## src/rtl/ram8_loader.sv

```systemverilog
// ram8_loader: streams len_m1+1 bytes into one RAM8 port, reads them back and compares XOR checksums.
// Latency: 2N+2 cycles from accepted start to done with no input stalls (N = len_m1+1).
// Backpressure: in_ready is high only in WRITE; in_valid gaps stall the write phase with no write.
// Ports: clk/rst (async active-high); start, base_addr, len_m1 job request sampled in IDLE;
//   in_valid/in_data/in_ready byte stream; ram_addr/ram_din/ram_we/ram_q to a single RAM port
//   (ram_q one cycle behind ram_addr); busy, done pulse, error and chk readback status.
module ram8_loader #(
  parameter int ADDR_W = 11,
  parameter int DATA_W = 8
) (
  input  logic              clk,
  input  logic              rst,
  input  logic              start,
  input  logic [ADDR_W-1:0] base_addr,
  input  logic [ADDR_W-1:0] len_m1,
  input  logic              in_valid,
  input  logic [DATA_W-1:0] in_data,
  output logic              in_ready,
  output logic [ADDR_W-1:0] ram_addr,
  output logic [DATA_W-1:0] ram_din,
  output logic              ram_we,
  input  logic [DATA_W-1:0] ram_q,
  output logic              busy,
  output logic              done,
  output logic              error,
  output logic [DATA_W-1:0] chk
);

  typedef enum logic [1:0] {IDLE, WRITE, READ, DRAIN} state_t;

  localparam logic [ADDR_W-1:0] ONE = ADDR_W'(1);

  state_t            state, state_nxt;
  logic [ADDR_W-1:0] base;
  logic [ADDR_W-1:0] len;
  logic [ADDR_W-1:0] cnt;
  logic [DATA_W-1:0] wchk;
  logic [DATA_W-1:0] rchk;
  logic              done_q;
  logic              error_q;
  logic              last;

  assign last  = (cnt == len);
  assign busy  = (state != IDLE);
  assign done  = done_q;
  assign error = error_q;
  assign chk   = rchk;

  always_ff @(posedge clk or posedge rst) begin
    if (rst) state <= IDLE;
    else     state <= state_nxt;
  end

  // Next state plus the combinational RAM/stream outputs.
  always_comb begin
    state_nxt = state;
    in_ready  = 1'b0;
    ram_we    = 1'b0;
    ram_addr  = '0;
    ram_din   = '0;
    case (state)
      IDLE: begin
        if (start) state_nxt = WRITE;
      end
      WRITE: begin
        in_ready = 1'b1;
        ram_we   = in_valid;
        ram_din  = in_data;
        ram_addr = base + cnt;  // truncation gives the modulo-2^ADDR_W wrap
        if (in_valid && last) state_nxt = READ;
      end
      READ: begin
        ram_addr = base + cnt;
        if (last) state_nxt = DRAIN;
      end
      DRAIN: begin
        state_nxt = IDLE;
      end
      default: state_nxt = IDLE;
    endcase
  end

  always_ff @(posedge clk or posedge rst) begin
    if (rst) begin
      base    <= '0;
      len     <= '0;
      cnt     <= '0;
      wchk    <= '0;
      rchk    <= '0;
      done_q  <= 1'b0;
      error_q <= 1'b0;
    end else begin
      done_q <= 1'b0;
      case (state)
        IDLE: begin
          if (start) begin
            base    <= base_addr;
            len     <= len_m1;
            cnt     <= '0;
            wchk    <= '0;
            rchk    <= '0;
            error_q <= 1'b0;
          end
        end
        WRITE: begin
          if (in_valid) begin
            wchk <= wchk ^ in_data;
            cnt  <= last ? '0 : cnt + ONE;
          end
        end
        READ: begin
          cnt <= cnt + ONE;
          // ram_q lags the address by one cycle, so the first READ cycle has nothing to fold in.
          if (cnt != '0) rchk <= rchk ^ ram_q;
        end
        DRAIN: begin
          // Last readback byte arrives here; compare against the fully folded value.
          rchk    <= rchk ^ ram_q;
          done_q  <= 1'b1;
          error_q <= ((rchk ^ ram_q) != wchk);
        end
        default: ;
      endcase
    end
  end

endmodule

```

## config.mk

```make
export PLATFORM = ihp-sg13g2
export DESIGN_NAME = ram8_loader
export DESIGN_NICKNAME = d
export VERILOG_FILES = /design/src/rtl/ram8_loader.sv
export SDC_FILE = /design/constraint.sdc
export NUM_CORES = 1
export LEC_CHECK = 0
export BUFFER_PORTS_ARGS = -buffer_cell sg13g2_buf_4
export CORE_MARGIN = 22
export CORE_UTILIZATION = 50
export CTS_CLUSTER_SIZE = 8
export DETAILED_ROUTE_END_ITERATION = 6
export PLACE_DENSITY_LB_ADDON = 0.1
export SYNTH_ARGS = -nofsm -noshare
export SYNTH_HDL_FRONTEND = slang
export SYNTH_SLANG_ARGS = --single-unit
```

## constraint.sdc

```tcl
create_clock -name clk -period 1.5 [get_ports clk]
set_input_delay 0.375 -clock clk [delete_from_list [all_inputs] [get_ports clk]]
set_output_delay 0.375 -clock clk [all_outputs]
set_load 0.005 [all_outputs]
```

==> results.cfg <==
[status]
status = finished with violations
violations = negative setup slack

[routing]
metal4_length_um = 234
vias = 2928
first_iter_violations = 125
dr.pass1.iters = 4
wl_metal3_um = 5200
viasPerCell = 5.55
wirelength_um = 12300
wl_metal2_um = 6860
drc_errors = 0
drtAntennaViolNets = 0
avgRoutedWirePerCell_um = 23.3

[hold_path]
hold_path_class = flop to flop

[pwr]
power.share.switching_pct = 30.4
p_per_area_nw_per_um2 = 880
power.internal_mw = 4.75
combPwrFrac_pct = 47.8
pwr-share-seq_pct = 44.4
power.leakage_nw = 283
p_switching_mw = 2.07
vdd_drop_max_uv = 8790
p_clk_share_pct = 7.8

[logic_synthesis]
synth.avg_cell_area_um2 = 15.8
ys_seq_elements = 53
ys_seq_area_share_pct = 44.3
synthTopCellsByArea = dfrbpq_1 (44%), xnor2_1 (10%), mux2_1 (6.8%), nor2_1 (6.1%), o21ai_1 (3.6%)
synth_cell_types = 29
yosys.area.top_type = dfrbpq_1
synth_warnings = 1
yosys.area.top_type_share_pct = 44.3
syn_nets = 414
synth_cells = 372
syn_area_um2 = 5860

[sta]
hold_violations = 0
relSlewSlack_pct = 90.7
finalSetupViolCount = 8
rsz0062_at_grt = yes
hold_ws_ns = 0.303
layout_min_cycle_time_ns = 1.78
finClkSkew_ns = 0.0103
drv_fanout = 0
worst_slew_pin_slew_ns = 0.234
maxSlewViolCount = 0
layout_setup_ws_ns = -0.285
fin_tns_setup_ns = -1.39
min_period_over_period_pct = 119
max_freq_mhz = 560

[layout]
final_cell_mix = buf_4 (82), buf_1 (67), dfrbpq_1 (46)
postLayoutCoreUtil_pct = 67.8
syn_to_final_growth_pct = 32.3
final_common_cell = buf_4
fin_area_um2 = 7750
final_nets = 569
n_antenna_cell = 0
drive_gt1_share_pct = 24.6

[worst_setup_path]
endpoint_kind = output pin
required_ns = 1.12
worst_setup_path_start_kind = flop
worst_path_largest_cell_delay_ns = 0.20
slowest_stage = dfrbpq_2
crit_fanout = 4
critPathKind = flop to output pin
reg2reg_slack_ns = 0.10
worstPathArrival_ns = 1.41
crit_top_cell = nor2_1
cp_cell_sequence = a22oi_1 -> nor2_1 -> a221oi_1 -> buf_2 -> o21ai_1 -> buf_1 -> xor2_1 -> nor2_1 -> buf_4

[die]
boundaryPins = 74
dieHeight_um = 152
taps = 0
rows = 28
dieWidth_um = 152
dieArea_um2 = 23200
coreArea_um2 = 11400
start_util_pct = 51.3

[clock_tree]
hold_buffers = 0
cts_sinks = 53
tritoncts = done
cts_made_buffers = 9
clk_pin_slew_ns = 0.05
clockBufferDepth = 2
ctsHtreeMaxLevel = 3
clk_latency_ns = 0.24
root_buffer = buf_4

[place]
hpwlAfterDp_um = 10100
io_buffers = 73
place_area_um2 = 7330
gp_congestion = 0.510
pre_cts_slack_ns = -0.0705

[grt]
track_usage_pct = 7.31
grt_max_degree = 9
grt_pass1_vias = 3027
grt_pass1_wl_um = 19500
grt-ovfl-total = 0
grt_antenna_before_repair = 0

[run]
cap_violations = 0
state kept, by name, indices dropped and copies added (netlist names):
name and cells:
chk 8, done 1, len 11, state 2, wchk 8, base 11, error 1, cnt 11
per-layer routing:
| metal | GRT usage, % | vias up | part of all wire (%) |
|---|---|---|---|
| Metal3 | 11.1 | 47 | 42 |
| Metal5 | 0 | - | 0 |
| Metal1 | - | 1601 | - |
| Metal2 | 19.1 | 1280 | 56 |
| Metal4 | 0 | 0 | 1.9 |
power by group through the flow:
stage	registers (mW)	logic (mW)	clock network [mW]
finish	3.03	3.26	0.529
global route	3.08	3.57	0.580
CTS	3.02	3.11	0.538
detailed placement	3.04	3.00	0
global placement	3.03	2.95	0
floorplan	2.98	1.75	0
critical path, delay by kind of cell (launching register included):
kind,cells,cell delay (ns)
XOR/XNOR,1,0.10
AO/OA/AOI/OAI,3,0.38
buffers and inverters,3,0.32
flip-flops,1,0.20
AND/OR/NAND/NOR,2,0.16
layout make-up:
type                            instances  area [µm²]
Clock buffer                            9         131
Clock inverter                          3        16.3
Fill cell                             568        3680
Inverter                               23         131
Multi-Input combinational cell        280        3080
Sequential cell                        53        2610
Timing Repair Buffer                  160        1790
final timing paths:
kind                          from           to  cells past startpoint
setup / recovery           base[5]  ram_addr[8]                      9
hold / removal               error        error                      2
setup reg to reg            cnt[6]       cnt[6]                      9
hold reg to reg              error        error                      2
max in group asynchronous      rst       cnt[7]                      4
min in group asynchronous      rst      wchk[6]                      3
cells in the mapped netlist, drive strengths merged:
cell type	instances
dfrbpq	53
nor2	49
xnor2	42
nand2	26
inv	23
o21ai	23
mux2	22
a21oi	18
nand2b	18
buf	16
xor2	12
and2	11
a22oi	10
nor3	10
nor4	9
nand3	8
nand4	7
nor2b	4
or2	3
or3	2
or4	2
a21o	1
a221oi	1
and3	1
nand3b	1
per-stage QoR:
step,cells,total power [mW]
after floorplan,372,4.73
after global placement,502,5.98
after detailed placement,502,6.05
after CTS,523,6.67
after global routing,528,7.23
final,528,6.82
cells by family after synthesis:
| group | after synthesis | share of synthesized area [%] |
|---|---|---|
| flip-flops | 53 | 44.3 |
| AO/OA/AOI/OAI | 53 | 8.76 |
| AND/OR/NAND/NOR | 151 | 22.1 |
| XOR/XNOR | 54 | 13.4 |
| multiplexers | 22 | 6.81 |
| buffers and inverters | 39 | 4.64 |
repair_timing:
action                                  4_1_cts  5_1_grt
resized for setup                            16       23
pin swaps                                    11       20
setup buffers                                 9        7
endpoints found under the setup margin       11       28
Note: power is estimated with default switching activity, not from simulation.
